$ cat src/rtl/dvp_pkg.sv
// Shared types and sizing helpers for the DVP frame receiver.
package dvp_pkg;

  localparam int PIXEL_BITS_DEF = 16;

  typedef enum logic [1:0] {
    ST_IDLE   = 2'd0,
    ST_VS     = 2'd1,
    ST_ACTIVE = 2'd2
  } dvp_state_t;

  // Packed so that {eof, eol, sof} sits directly above the pixel word in the FIFO.
  typedef struct packed {
    logic eof;
    logic eol;
    logic sof;
  } pix_tag_t;

  // Bits needed to hold a counter that runs from 0 up to and including max_val.
  function automatic int cnt_width(input int max_val);
    return (max_val < 2) ? 1 : $clog2(max_val + 1);
  endfunction

  // Bits needed to address depth entries (depth is a power of two).
  function automatic int ptr_width(input int depth);
    return (depth < 2) ? 1 : $clog2(depth);
  endfunction

endpackage

$ cat src/rtl/dvp_frame_rx_fifo.sv
// First-word fall-through synchronous FIFO; head entry is always visible on o_rdata.
module sync_fifo_fwft
  import dvp_pkg::*;
#(
  parameter int WIDTH = 19,
  parameter int DEPTH = 16
) (
  input  logic             clk,
  input  logic             rst,
  input  logic             i_push,
  input  logic [WIDTH-1:0] i_wdata,
  input  logic             i_pop,
  output logic [WIDTH-1:0] o_rdata,
  output logic             o_full,
  output logic             o_empty
);

  localparam int AW = ptr_width(DEPTH);

  logic [WIDTH-1:0] r_mem [DEPTH];
  logic [AW-1:0]    r_wr_ptr;
  logic [AW-1:0]    r_rd_ptr;
  logic [AW:0]      r_count;
  logic             w_do_push;
  logic             w_do_pop;

  assign o_empty   = (r_count == '0);
  assign o_full    = (r_count == (AW+1)'(DEPTH));
  assign w_do_pop  = i_pop & ~o_empty;
  // A push into a full FIFO is still taken when the head leaves in the same cycle.
  assign w_do_push = i_push & (~o_full | w_do_pop);
  assign o_rdata   = r_mem[r_rd_ptr];

  // Storage array; contents need no reset since occupancy is tracked by r_count.
  always_ff @(posedge clk) begin
    if (w_do_push) begin
      r_mem[r_wr_ptr] <= i_wdata;
    end
  end

  // Pointer and occupancy bookkeeping.
  always_ff @(posedge clk) begin
    if (rst) begin
      r_wr_ptr <= '0;
      r_rd_ptr <= '0;
      r_count  <= '0;
    end else begin
      if (w_do_push) r_wr_ptr <= r_wr_ptr + AW'(1);
      if (w_do_pop)  r_rd_ptr <= r_rd_ptr + AW'(1);
      case ({w_do_push, w_do_pop})
        2'b10:   r_count <= r_count + (AW+1)'(1);
        2'b01:   r_count <= r_count - (AW+1)'(1);
        default: r_count <= r_count;
      endcase
    end
  end

endmodule

$ cat src/rtl/dvp_frame_rx.sv
// DVP pixel-bus receiver: recovers frame/line framing from vsync/href, checks
// geometry, and streams tagged pixels out through a FWFT FIFO.
module dvp_frame_rx
  import dvp_pkg::*;
#(
  parameter int IMG_WIDTH  = 640,
  parameter int IMG_HEIGHT = 480,
  parameter int PIXEL_BITS = PIXEL_BITS_DEF,
  parameter int FIFO_DEPTH = 16
) (
  input  logic                  clk,
  input  logic                  rst,
  input  logic                  vsync,
  input  logic                  href,
  input  logic [PIXEL_BITS-1:0] pixel_in,
  input  logic                  err_clear,
  output logic                  m_valid,
  input  logic                  m_ready,
  output logic [PIXEL_BITS-1:0] m_data,
  output logic                  m_sof,
  output logic                  m_eol,
  output logic                  m_eof,
  output logic                  frame_done,
  output logic [15:0]           frame_count,
  output logic                  err_short_line,
  output logic                  err_long_line,
  output logic                  err_short_frame,
  output logic                  err_overflow
);

  localparam int COL_W = cnt_width(IMG_WIDTH);
  localparam int ROW_W = cnt_width(IMG_HEIGHT);
  localparam int FW    = PIXEL_BITS + 3;

  localparam logic [COL_W-1:0] COL_LIMIT = COL_W'(IMG_WIDTH);
  localparam logic [COL_W-1:0] COL_LAST  = COL_W'(IMG_WIDTH - 1);
  localparam logic [ROW_W-1:0] ROW_LAST  = ROW_W'(IMG_HEIGHT - 1);

  // Input capture and edge history
  logic                  r_vs, r_vs_d, r_hr, r_hr_d;
  logic [PIXEL_BITS-1:0] r_px;
  logic                  w_vs_rise, w_vs_fall, w_hr_fall;

  // Framing state
  dvp_state_t       r_state, w_state_next;
  logic [COL_W-1:0] r_col, w_col_next;
  logic [ROW_W-1:0] r_row, w_row_next;
  logic             r_line_err, w_line_err_next;

  // Per-cycle events
  logic     w_push, w_long, w_short, w_short_frame, w_frame_end, w_frame_good;
  pix_tag_t w_tag;

  // Status registers
  logic        r_frame_done;
  logic [15:0] r_frame_count;
  logic        r_err_short_line, r_err_long_line, r_err_short_frame, r_err_overflow;

  // FIFO interface
  logic          w_fifo_full, w_fifo_empty, w_pop, w_overflow;
  logic [FW-1:0] w_fifo_rdata;

  // Register the pins and keep one cycle of history for edge detection.
  always_ff @(posedge clk) begin
    if (rst) begin
      r_vs   <= 1'b0;
      r_vs_d <= 1'b0;
      r_hr   <= 1'b0;
      r_hr_d <= 1'b0;
      r_px   <= '0;
    end else begin
      r_vs   <= vsync;
      r_vs_d <= r_vs;
      r_hr   <= href;
      r_hr_d <= r_hr;
      r_px   <= pixel_in;
    end
  end

  assign w_vs_rise = r_vs & ~r_vs_d;
  assign w_vs_fall = ~r_vs & r_vs_d;
  assign w_hr_fall = ~r_hr & r_hr_d;

  // Tags describe the position of the pixel being pushed this cycle.
  assign w_tag.sof = (r_row == '0) && (r_col == '0);
  assign w_tag.eol = (r_col == COL_LAST);
  assign w_tag.eof = (r_col == COL_LAST) && (r_row == ROW_LAST);

  // Framing state register.
  always_ff @(posedge clk) begin
    if (rst) begin
      r_state    <= ST_IDLE;
      r_col      <= '0;
      r_row      <= '0;
      r_line_err <= 1'b0;
    end else begin
      r_state    <= w_state_next;
      r_col      <= w_col_next;
      r_row      <= w_row_next;
      r_line_err <= w_line_err_next;
    end
  end

  // Next-state, counter updates and per-cycle framing events.
  always_comb begin
    w_state_next    = r_state;
    w_col_next      = r_col;
    w_row_next      = r_row;
    w_line_err_next = r_line_err;
    w_push          = 1'b0;
    w_long          = 1'b0;
    w_short         = 1'b0;
    w_short_frame   = 1'b0;
    w_frame_end     = 1'b0;
    case (r_state)
      ST_IDLE: begin
        if (w_vs_rise) w_state_next = ST_VS;
      end
      ST_VS: begin
        if (w_vs_fall) begin
          w_state_next    = ST_ACTIVE;
          w_col_next      = '0;
          w_row_next      = '0;
          w_line_err_next = 1'b0;
        end
      end
      ST_ACTIVE: begin
        if (w_vs_rise) begin
          // A new frame starts before this one finished; abandon it.
          w_short_frame = 1'b1;
          w_state_next  = ST_VS;
        end else begin
          if (r_hr) begin
            if (r_col < COL_LIMIT) begin
              w_push     = 1'b1;
              w_col_next = r_col + COL_W'(1);
            end else begin
              w_long = 1'b1;
            end
          end
          if (w_hr_fall) begin
            w_short    = (r_col != COL_LIMIT);
            w_col_next = '0;
            w_row_next = r_row + ROW_W'(1);
            if (r_row == ROW_LAST) begin
              w_frame_end  = 1'b1;
              w_state_next = ST_IDLE;
            end
          end
          if (w_long || w_short) w_line_err_next = 1'b1;
        end
      end
      default: w_state_next = ST_IDLE;
    endcase
  end

  // The line that closes the frame may itself be short, so fold it in directly.
  assign w_frame_good = w_frame_end & ~r_line_err & ~w_short;

  assign w_pop      = m_valid & m_ready;
  assign w_overflow = w_push & w_fifo_full & ~w_pop;

  // Frame completion pulse, good-frame counter and sticky errors (new events beat err_clear).
  always_ff @(posedge clk) begin
    if (rst) begin
      r_frame_done      <= 1'b0;
      r_frame_count     <= '0;
      r_err_short_line  <= 1'b0;
      r_err_long_line   <= 1'b0;
      r_err_short_frame <= 1'b0;
      r_err_overflow    <= 1'b0;
    end else begin
      r_frame_done      <= w_frame_end;
      r_frame_count     <= r_frame_count + {15'd0, w_frame_good};
      r_err_short_line  <= (r_err_short_line  & ~err_clear) | w_short;
      r_err_long_line   <= (r_err_long_line   & ~err_clear) | w_long;
      r_err_short_frame <= (r_err_short_frame & ~err_clear) | w_short_frame;
      r_err_overflow    <= (r_err_overflow    & ~err_clear) | w_overflow;
    end
  end

  sync_fifo_fwft #(
    .WIDTH (FW),
    .DEPTH (FIFO_DEPTH)
  ) u_fifo (
    .clk     (clk),
    .rst     (rst),
    .i_push  (w_push),
    .i_wdata ({w_tag, r_px}),
    .i_pop   (w_pop),
    .o_rdata (w_fifo_rdata),
    .o_full  (w_fifo_full),
    .o_empty (w_fifo_empty)
  );

  assign m_valid = ~w_fifo_empty;
  assign {m_eof, m_eol, m_sof, m_data} = w_fifo_rdata;

  assign frame_done      = r_frame_done;
  assign frame_count     = r_frame_count;
  assign err_short_line  = r_err_short_line;
  assign err_long_line   = r_err_long_line;
  assign err_short_frame = r_err_short_frame;
  assign err_overflow    = r_err_overflow;

endmodule

$ cat config.mk
export PLATFORM = asap7
export DESIGN_NAME = dvp_frame_rx
export DESIGN_NICKNAME = d
export VERILOG_FILES = /design/src/rtl/dvp_pkg.sv /design/src/rtl/dvp_frame_rx_fifo.sv /design/src/rtl/dvp_frame_rx.sv
export SDC_FILE = /design/constraint.sdc
export NUM_CORES = 1
export LEC_CHECK = 0
export ABC_AREA = 0
export BUFFER_PORTS_ARGS = -buffer_cell BUFx2_ASAP7_75t_R
export CORE_MARGIN = 2.5
export CORE_UTILIZATION = 62
export CORNER = TC
export DETAILED_ROUTE_END_ITERATION = 10
export GPL_TIMING_DRIVEN = 0
export MAX_ROUTING_LAYER = M5
export PLACE_DENSITY = 0.82
export SETUP_SLACK_MARGIN = 50.0
export SYNTH_ARGS = -nofsm -noshare
export SYNTH_HDL_FRONTEND = slang
export SYNTH_HIERARCHICAL = 1
export SYNTH_MINIMUM_KEEP_SIZE = 0
export SYNTH_SLANG_ARGS = --single-unit
$ cat constraint.sdc
# times in ps, capacitances in fF
create_clock -name clk -period 500 [get_ports clk]
set_input_delay 50 -clock clk [delete_from_list [all_inputs] [get_ports clk]]
set_output_delay 50 -clock clk [all_outputs]
set_load 2 [all_outputs]
Yosys cells after proc, flatten, opt, wreduce, memory -nomap -nowiden
Memories as Yosys holds them, arrays and structs flattened. A register that Yosys moved wholly into a read port is not among the register bits.
Index checks and enable logic that the tools add are counted.
{"block": "op_classes", "reduce_logical": 13, "n_eq_ne": 17, "bitwise_logic": 28, "order_cmp": 1, "addsub": 7, "mux": 46}
{"cell": "2-to-1 mux 10 bit", "n": 5}
{"cell": "2-to-1 mux 9 bit", "n": 3}
{"cell": "2-to-1 mux 1 bit", "n": 26}
{"cell": "case mux 10 bit (2 select lines)", "n": 1}
{"cell": "case mux 9 bit (2 select lines)", "n": 1}
{"cell": "adder 16 x 1 -> 16 bit", "n": 1}
{"cell": "AND 1 bit", "n": 14}
{"cell": "!= test 3 bit, second input constant", "n": 4}
{"cell": "AND reduction 4 bit", "n": 3}
{"cell": "adder 10 x 1 -> 10 bit, second input constant", "n": 1}
{"cell": "equality test 10 bit, second input constant", "n": 1}
{"cell": "zero test 10 bit", "n": 1}
{"cell": "less-than comparator 10 bit, second input constant", "n": 1}
{"cell": "2-to-1 mux 2 bit", "n": 5}
{"cell": "!= test 10 bit, second input constant", "n": 1}
{"cell": "!= test 2 bit, second input constant", "n": 5}
{"cell": "case mux 5 bit (2 select lines)", "n": 1}
{"cell": "adder 9 x 1 -> 9 bit, second input constant", "n": 1}
{"cell": "equality test 9 bit, second input constant", "n": 1}
{"cell": "zero test 9 bit", "n": 1}
{"cell": "inverter 1 bit", "n": 9}
{"cell": "adder 4 x 1 -> 4 bit, second input constant", "n": 2}
{"cell": "2-to-1 mux 4 bit", "n": 2}
{"cell": "case mux 2 bit (3 select lines)", "n": 1}
{"cell": "13 further kinds", "n": 21}
{"block": "totals", "ff_bits": 76, "output_inout_bits": 41, "n_memories": 1, "ramBits": 304, "word_cells": 131}
{"name": "u_fifo.r_mem", "words": 16, "word_bits": 19, "rd": 1, "rd_ports_with_merged_regs": 1, "wr": 1, "line": "dvp_frame_rx_fifo.sv:20", "source": "logic [WIDTH-1:0] r_mem [DEPTH];"}

Longest topological paths before layout
Gate-level depths: netlist of the first run.
{"block": "logic_depth", "ltp_word": 10, "depth_mapped": 14, "mapped_depth_nobuf": 12}

Modules after synthesis
Netlist of the first run, hierarchy kept.
{"module": "sync_fifo_fwft", "n_inst": 1, "area_each_um2": 221.047, "cells_each": 1748, "seq_area_each_um2": 93.604}
{"module": "dvp_frame_rx", "n_inst": 1, "area_each_um2": 46.044, "cells_each": 364, "seq_area_each_um2": 18.371}

Least setup slack after synthesis of the first run
Ideal clock, no wire load.
{"block": "synth_path", "kind": "register to register", "startpoint": "register r_vs", "endpoint": "register u_fifo.r_count[3]", "setup_time_ps": 20.7, "setup_slack_ps": 56.8, "stages_incl_launch_ff": 15, "arrival_ps": 422.5, "required_ps": 479.3, "cell_sequence": "DFFHQNx1 -> INVx1 -> AO211x2 -> BUFx2 -> OR2x2 -> INVx1 -> BUFx2 -> NOR3x2 -> FAx1 -> INVx1 -> FAx1 -> INVx1 -> OA211x2 -> OR3x1 -> AOI21x1"}
{"block": "synth_via", "elab_chain_len": 6, "word_cells_on_any_way": 8, "classes_between": "eq/ne: 2; mux: 3; bitwise: 2; reduce/logical: 1"}
{"element": "from (decl)", "line": "dvp_frame_rx.sv:40", "source": "logic r_vs, r_vs_d, r_hr, r_hr_d;"}
{"element": "from (signal assigned)", "line": "dvp_frame_rx.sv:72", "source": "r_vs <= vsync;"}
{"element": "AND 1 bit *", "line": "dvp_frame_rx.sv:80", "source": "assign w_vs_rise = r_vs & ~r_vs_d;"}
{"element": "2-to-1 mux 1 bit *", "line": "dvp_frame_rx.sv:128", "source": "if (w_vs_rise) begin"}
{"element": "2-to-1 mux 1 bit *", "line": "dvp_frame_rx.sv:115", "source": "case (r_state)"}
{"element": "via w_push", "line": "dvp_frame_rx.sv:51", "source": "logic w_push, w_long, w_short, w_short_frame, w_frame_end, w_frame_good;"}
{"element": "AND 1 bit *", "line": "dvp_frame_rx_fifo.sv:31", "source": "assign w_do_push = i_push & (~o_full | w_do_pop);"}
{"element": "equality test 2 x 1 -> 1 bit / equality test 2 bit (equally long branches)", "line": "dvp_frame_rx_fifo.sv:50", "source": "case ({w_do_push, w_do_pop})"}
{"element": "case mux 5 bit (2 select lines) / nonzero test 2 bit (equally long branches)"}
{"element": "to (signal assigned)", "line": "dvp_frame_rx_fifo.sv:51", "source": "2'b10: r_count <= r_count + (AW+1)'(1);"}
{"element": "to (signal assigned)", "line": "dvp_frame_rx_fifo.sv:52", "source": "2'b01: r_count <= r_count - (AW+1)'(1);"}
{"element": "to (signal assigned)", "line": "dvp_frame_rx_fifo.sv:53", "source": "default: r_count <= r_count;"}
{"element": "to (decl)", "line": "dvp_frame_rx_fifo.sv:23", "source": "logic [AW:0] r_count;"}
Mark *: on every way through the listed nets, which the timed path passes. The rest lies on a longest branch.
A chain may end at the register's enable or synchronous reset.

==> results.txt, run 1 <==
register area share after synthesis -> 41.9%
WP data arrival -> 393 ps
Mapped Area -> 267 µm²
RSZ-0062 raised after global routing -> true
max cap viols -> 0
CTS sink count -> 384
fraction of layout cells with a size suffix above 1 -> 34.3%
DR WL/cell -> 2.49 µm
n_diodes -> 0
fin cells -> 2,480
Area after DPL -> 276 µm²
R2R Setup Slk -> 64 ps
CTS tree -> built
crit path to -> m_data[5]
via/cell ratio -> 7.83
Overall Global Routing Usage -> 13.9%
placed insts -> 2,326
FF-to-FF Start -> r_state[0]$_SDFFE_PP0P_
Power Density -> 5850 mW/mm²
R2R Path End -> u_fifo/r_mem[7][9]$_DFFE_PP_
Post-Syn Nets -> 2,136
global route overflow -> 0
static leakage -> 333 nW
Final setup viols -> 0
H-tree depth -> 2
site row count -> 76
critical path class -> reg2out
# DRC -> 0
leading area contributor after synthesis -> DFFHQNx1
die span in x -> 25.8 µm
most frequent CP cell -> BUFx12f
Netlist cell types -> 36
main flop type after synthesis -> DFFHQNx1
fin util -> 70.0%
Clock Latency Late Sink -> 105 ps
Final Hold Vio Count -> 0
Yosys Warn Count -> 33
Required @ worst endpoint -> 450 ps
cell area after layout -> 297 µm²
path category of the worst min-delay check -> in2reg
Final Power -> 1.74 mW
initial core utilization -> 62.9%
Synth top area share -> 41.9%
Worst slew margin -> 72.9%
vias in the first global route -> 17,400
CTS Buf Count -> 46
clk_skew -> 7.83 ps
Area contributors post-synth -> DFFHQNx1 42%, NAND2x1 9.2%, AO21x1 7.8%
clock root cell -> BUFx4
R2R depth -> 13
Placer Congestion -> 0.660
Via Count -> 19,400
Port Buffers -> 62
core area -> 424 µm²
Worst path slowest cell -> DFFHQNx1
synthesis-stage register bit count -> 384
clock-pin slew on the worst setup and hold paths -> 16 ps
Mapped Cells -> 2,112
drt pass-1 iters -> 4
largest stage delay on the critical path -> 54 ps
final wirelength -> 6.17 mm
post-synthesis async set-or-reset flop share -> 0%
status -> completed
Final min period -> 443 ps
final worst slack -> 56.6 ps
Post-synth top cells -> 384 x DFFHQNx1, 282 x NAND2x1, 239 x AO21x1, 211 x INVx1, 160 x OA21x2
Final Hold Slack -> 12.1 ps
final setup TNS -> 0 ps
die height -> 25.8 µm
Worst VDD drop -> 2710 µV
Critical Path, Cell by Cell -> BUFx6f -> BUFx12f -> BUFx12f -> NAND2x1 -> OA211x2 -> OR3x1 -> AND3x1 -> AO21x1 -> BUFx3
post-DP HPWL -> 4.48 mm
layout overhead on the synthesized area -> 11.3%
Slew Viols, Final -> 0
Avg Cell Area, Syn -> 0.126 µm²
top-count cell post-synth -> DFFHQNx1
fmax -> 2260 MHz
Critical Path Source Type -> register
DRT iter0 DRCs -> 461
final period utilization -> 88.7%
Worst Setup End Kind -> output port
first-pass GRT wire length -> 9.32 mm
Setup WS pre-CTS -> 10.9 ps
worst-path fanout max -> 8
deepest clock path buffer count -> 3
die footprint -> 663 µm²
IO Count -> 63
antenna viol nets, final -> 0
worst slew pin tran -> 86.7 ps
largest net degree at the start of global routing -> 13
# nets final -> 2,318
[state kept, by name (all words and copies together) (netlist names), 2 cells and up, named ones only]
name             count
frame_count         16
r_col               10
r_px                16
r_row                9
r_state              2
u_fifo/r_count       5
u_fifo/r_mem       304
u_fifo/r_rd_ptr      4
u_fifo/r_wr_ptr      4
[power by group]
part           internal (mW)  total (mW)  switching (mW)
registers              0.919       0.923         0.00436
logic                 0.0329      0.0667          0.0336
clock network          0.422       0.750           0.328
total                   1.37        1.74           0.366
[final cells by class]
type / count / area (µm²)
repair buffers: 134 / 10.5
plain buffers: 171 / 18.0
multi-input cells: 1346 / 131
well taps: 152 / 4.43
flip-flops and latches: 384 / 112
clock inverters: 4 / 0.292
fillers: 2156 / 127
inverters: 211 / 9.29
clock buffers: 78 / 11.5
[cell usage in the layout (no fill, tap or decap), drive strengths merged, types with 3 or more instances in the layout]
master    n
DFFHQN  384
BUF     383
NAND2   282
AO21    247
INV     215
OA21    160
NOR2    150
OA211   143
OR3      71
AND3     66
AND2     41
OAI21    35
AND4     32
OR2      30
OR4      21
AOI21    12
AND5     12
OR5      11
NOR3      7
AO31      6
AOI211    5
AO211     3
OAI22     3
XNOR2     3
[timing repair]
action | CTS | global route
pin swaps | 0 | 25
setup endpoints to repair | 107 | 87
hold buffers | 59 | 1
hold endpoints to repair | 27 | 3
cloned | 0 | 5
gates resized for setup | 45 | 79
setup buffers | 4 | 3
[logic make-up (layout without fill, tap and decap cells)]
family | Yosys count | count (layout) | synth area share (%)
AO/OA/AOI/OAI | 616 | 616 | 24.0
XOR/XNOR | 5 | 5 | 0.300
adder cells (fa/ha/maj) | 2 | 2 | 0.153
buffers and inverters | 382 | 598 | 9.11
flip-flops | 384 | 384 | 41.9
AND/OR/NAND/NOR | 723 | 723 | 24.5
[worst min-delay path by stage]
stage | endpoint | depth (start not counted) | start | slack (ps)
after global routing | err_short_line$_SDFF_PP0_ | 5 | err_clear | 4
after CTS | frame_count[10]$_SDFF_PP0_ | 4 | rst | 1
after global placement | r_col[6]$_SDFFE_PP0P_ | 1 | r_col[6]$_SDFFE_PP0P_ | 61
final | err_short_line$_SDFF_PP0_ | 5 | err_clear | 12
after detailed placement | r_col[6]$_SDFFE_PP0P_ | 1 | r_col[6]$_SDFFE_PP0P_ | 63
after floorplan | u_fifo/r_count[3]$_SDFFE_PP0P_ | 1 | rst | 45
[metal layers]
| metal | up-vias | GRT usage (%) | wire [µm] |
|---|---|---|---|
| M1 | 7443 | - | - |
| M5 | 0 | 1.59 | 106 |
| M2 | 10500 | 23.6 | 2150 |
| M6 | 0 | - | 0 |
| M7 | - | - | 0 |
| M4 | 124 | 3.15 | 776 |
| M3 | 1305 | 23.0 | 3130 |
[worst max-delay path: cells and delay by family, from the launching register on]
family	cells	cell delay [ps]
and+or+nand+nor	3	62
buffers and inverters	4	96
DFF	1	54
AOI/OAI and AO/OA	2	64
Power figures use the tool's default switching activity.
==> inputs of run 2 (changes only) <==
CORE_ASPECT_RATIO = 0.9   (was not set)
PLACE_DENSITY = 0.89   (was 0.82)
==> results.txt, run 2 (synthesis gave the netlist of run 1 again) <==
status -> completed
worst-path fanout max -> 10 (+2)
Final Hold Slack -> 6.26 ps (-5.85 ps)
Reg power frac -> 57.0% (+3.9 points)
Worst VDD drop -> 5330 µV (+97%)
Final min period -> 437 ps (-5.97 ps)
Required @ worst endpoint -> 574 ps (+124 ps)
Slew Viols, Final -> 0 (unchanged)
NetSw -> 349 µW (-4.7%)
DRT iter0 DRCs -> 466 (+1.1%)
Via Count -> 19,100 (-1.4%)
most frequent CP cell -> INVx1
max cap viols -> 0 (unchanged)
clock-pin slew on the worst setup and hold paths -> 18 ps (+2 ps)
hold path cells -> 4 (-1)
final wirelength -> 5.90 mm (-4.3%)
Critical Path, Cell by Cell -> INVx1 -> AO211x2 -> BUFx3 -> OR2x6 -> INVx1 -> BUFx3 -> INVx1 -> AO211x2 -> OR4x1 -> BUFx6f -> BUFx12f -> NAND2x1 -> OA21x2
largest reg by FF count -> u_fifo/r_mem
P_int -> 1.27 mW (-7.8%)
RSZ-0062 raised after global routing -> false
initial core utilization -> 63.0% (about the same)
Clock Latency Late Sink -> 91 ps (-14 ps)
CTS sink count -> 384 (unchanged)
die footprint -> 664 µm² (about the same)
R2R Path End -> u_fifo/r_mem[7][13]$_DFFE_PP_
Area after DPL -> 276 µm² (about the same)
clock root cell -> BUFx8
commonest cells after routing, fill and taps aside -> 384 x DFFHQNx1, 282 x NAND2x1, 239 x AO21x1
Hold Crit Start -> m_ready
# DRC -> 0 (unchanged)
R2R depth -> 13 (unchanged)
# nets final -> 2,266 (-2.2%)
Worst Setup End Kind -> register
IO Count -> 63 (unchanged)
core area -> 424 µm² (about the same)
Power Density -> 5600 mW/mm² (-4.3%)
Sw Ratio -> 21.6% (+0.55 points)
global route overflow -> 0 (unchanged)
largest net degree at the start of global routing -> 25 (+12)
path category of the worst min-delay check -> in2reg
Port Buffers -> 62 (unchanged)
Final setup viols -> 0 (unchanged)
critical path class -> reg2reg
final-layout fill cell count -> 1,974 (-8.4%)
via/cell ratio -> 7.99 (+2.0%)
max reg flops -> 304 (unchanged)
largest stage delay on the critical path -> 56 ps (+2 ps)
final setup TNS -> 0 ps (unchanged)
WHS Endpoint -> err_overflow$_SDFF_PP0_
Clock Power Share -> 39.1% (-4.0 points)
Gate power share -> 3.9% (about the same)
DR WL/cell -> 2.46 µm (-0.98%)
deepest clock path buffer count -> 3 (unchanged)
CTS Buf Count -> 21 (-54%)
Critical Path Source Type -> register
WP data arrival -> 512 ps (+118 ps)
die height -> 24.7 µm (-4.1%)
post-DP HPWL -> 4.44 mm (-0.93%)
site row count -> 72 (-5.3%)
most common cell after layout, fill and taps aside -> DFFHQNx1
drt pass-1 iters -> 4 (unchanged)
WP buf/inv -> 7 (+3)
area of the multi-input gates -> 131 µm² (-0.34%)
cell area after layout -> 288 µm² (-2.9%)
layout overhead on the synthesized area -> 8.01%
static leakage -> 318 nW (-4.6%)
R2R Setup Slk -> 63 ps (-2 ps)
CTS tree -> built
worst slew pin tran -> 86.3 ps (-0.413 ps)
Worst path slowest cell -> DFFHQNx1
die span in x -> 26.9 µm (+4.4%)
Placer Congestion -> 0.694 (+5.1%)
Worst slew margin -> 73.0% (+0.13 points)
Reg area -> 112 µm² (unchanged)
FF-to-FF Start -> r_state[0]$_SDFFE_PP0P_
H-tree depth -> 1 (-1)
n_diodes -> 0 (unchanged)
fmax -> 2290 MHz (+1.4%)
crit-path leading delay family -> buffers and inverters
vias in the first global route -> 17,100 (-1.8%)
clk_skew -> 9.23 ps (+1.40 ps)
final period utilization -> 87.5% (-1.2 points)
first-pass GRT wire length -> 9.00 mm (-3.4%)
Final Hold Vio Count -> 0 (unchanged)
fraction of layout cells with a size suffix above 1 -> 31.8% (-2.5 points)
antenna viol nets, final -> 0 (unchanged)
Overall Global Routing Usage -> 13.2% (-0.69 points)
-- run 2: changes by cell type in the layout (fill, tap and decap cells not counted), moves of 2 or more --
cell,previous run,this run
NAND2x1,274,282
BUFx16f,0,18
BUFx2,206,192
INVx5,0,2
BUFx10,4,2
BUFx12f,13,4
BUFx8,44,3
BUFx4,5,0
NAND2x2,8,0
BUFx3,51,44
BUFx4f,26,15
BUFx6f,34,26
-- run 2: timing repair --
action,in CTS,in global routing
setup buffers,3,2
gates resized for setup,15,45
pin swaps,0,2
cloned,0,1
setup endpoints to repair,105,100
hold buffers,39,0
endpoints found under the hold margin,23,0
-- run 2: routing by layer --
metal  vias up  wire length (µm)  GRT usage (%)  part of all wire, %
M5           0               103           1.12                  1.7
M7           -                 0              -                    0
M6           0                 0              -                    0
M3        1474              2850           20.9                   48
M2       10200              2080           23.5                   35
M4         108               874           3.37                   15
M1        7316                 -              -                    -
-- run 2: area by class of cell --
type	count	area share [%]
inverters	211	3.21
plain buffers	171	5.62
repair buffers	107	2.74
clock inverters	7	0.197
clock buffers	27	2.58
well taps	144	1.46
flip-flops and latches	384	38.8
multi-input cells	1346	45.4
-- run 2: power by group through the flow --
stage | sequential (mW) | combinational, mW | clock, mW
after global routing | 0.919 | 0.0662 | 0.655
final | 0.921 | 0.0636 | 0.631
after CTS | 0.923 | 0.0629 | 0.630
after floorplan | 0.952 | 0.0424 | 0
after global placement | 0.953 | 0.0563 | 0
after detailed placement | 0.953 | 0.0569 | 0
-- run 2: through the flow --
| stage | cells | utilization (%) | total power [mW] | setup slack (ps) |
|---|---|---|---|---|
| after floorplan | 2112 | - | 0.995 | 56.8 |
| after global placement | 2318 | 65.0 | 1.01 | 25.3 |
| after detailed placement | 2318 | 65.0 | 1.01 | 16.7 |
| after CTS | 2394 | 67.7 | 1.62 | 48.1 |
| after global routing | 2397 | 68.0 | 1.64 | 50.1 |
| final | 2397 | 68.0 | 1.62 | 62.6 |
-- run 2: how the worst max path moves through the flow --
stage,startpoint,to,slack (ps),depth (start not counted)
2_1_floorplan,r_vs$_SDFF_PP0_,u_fifo/r_count[3]$_SDFFE_PP0P_,57,14
3_3_place_gp,r_state[0]$_SDFFE_PP0P_,u_fifo/r_count[3]$_SDFFE_PP0P_,25,14
3_5_place_dp,r_state[0]$_SDFFE_PP0P_,u_fifo/r_count[3]$_SDFFE_PP0P_,17,14
4_1_cts,register,m_data[15],48,9
5_1_grt,register,m_sof,50,9
6_report,r_state[0]$_SDFFE_PP0P_,u_fifo/r_mem[7][13]$_DFFE_PP_,63,13
-- run 2: worst min-delay path: stages --
cell     delay [ps]
BUFx2            14
AO21x1           19
OAI22x1           9
AND2x2           19
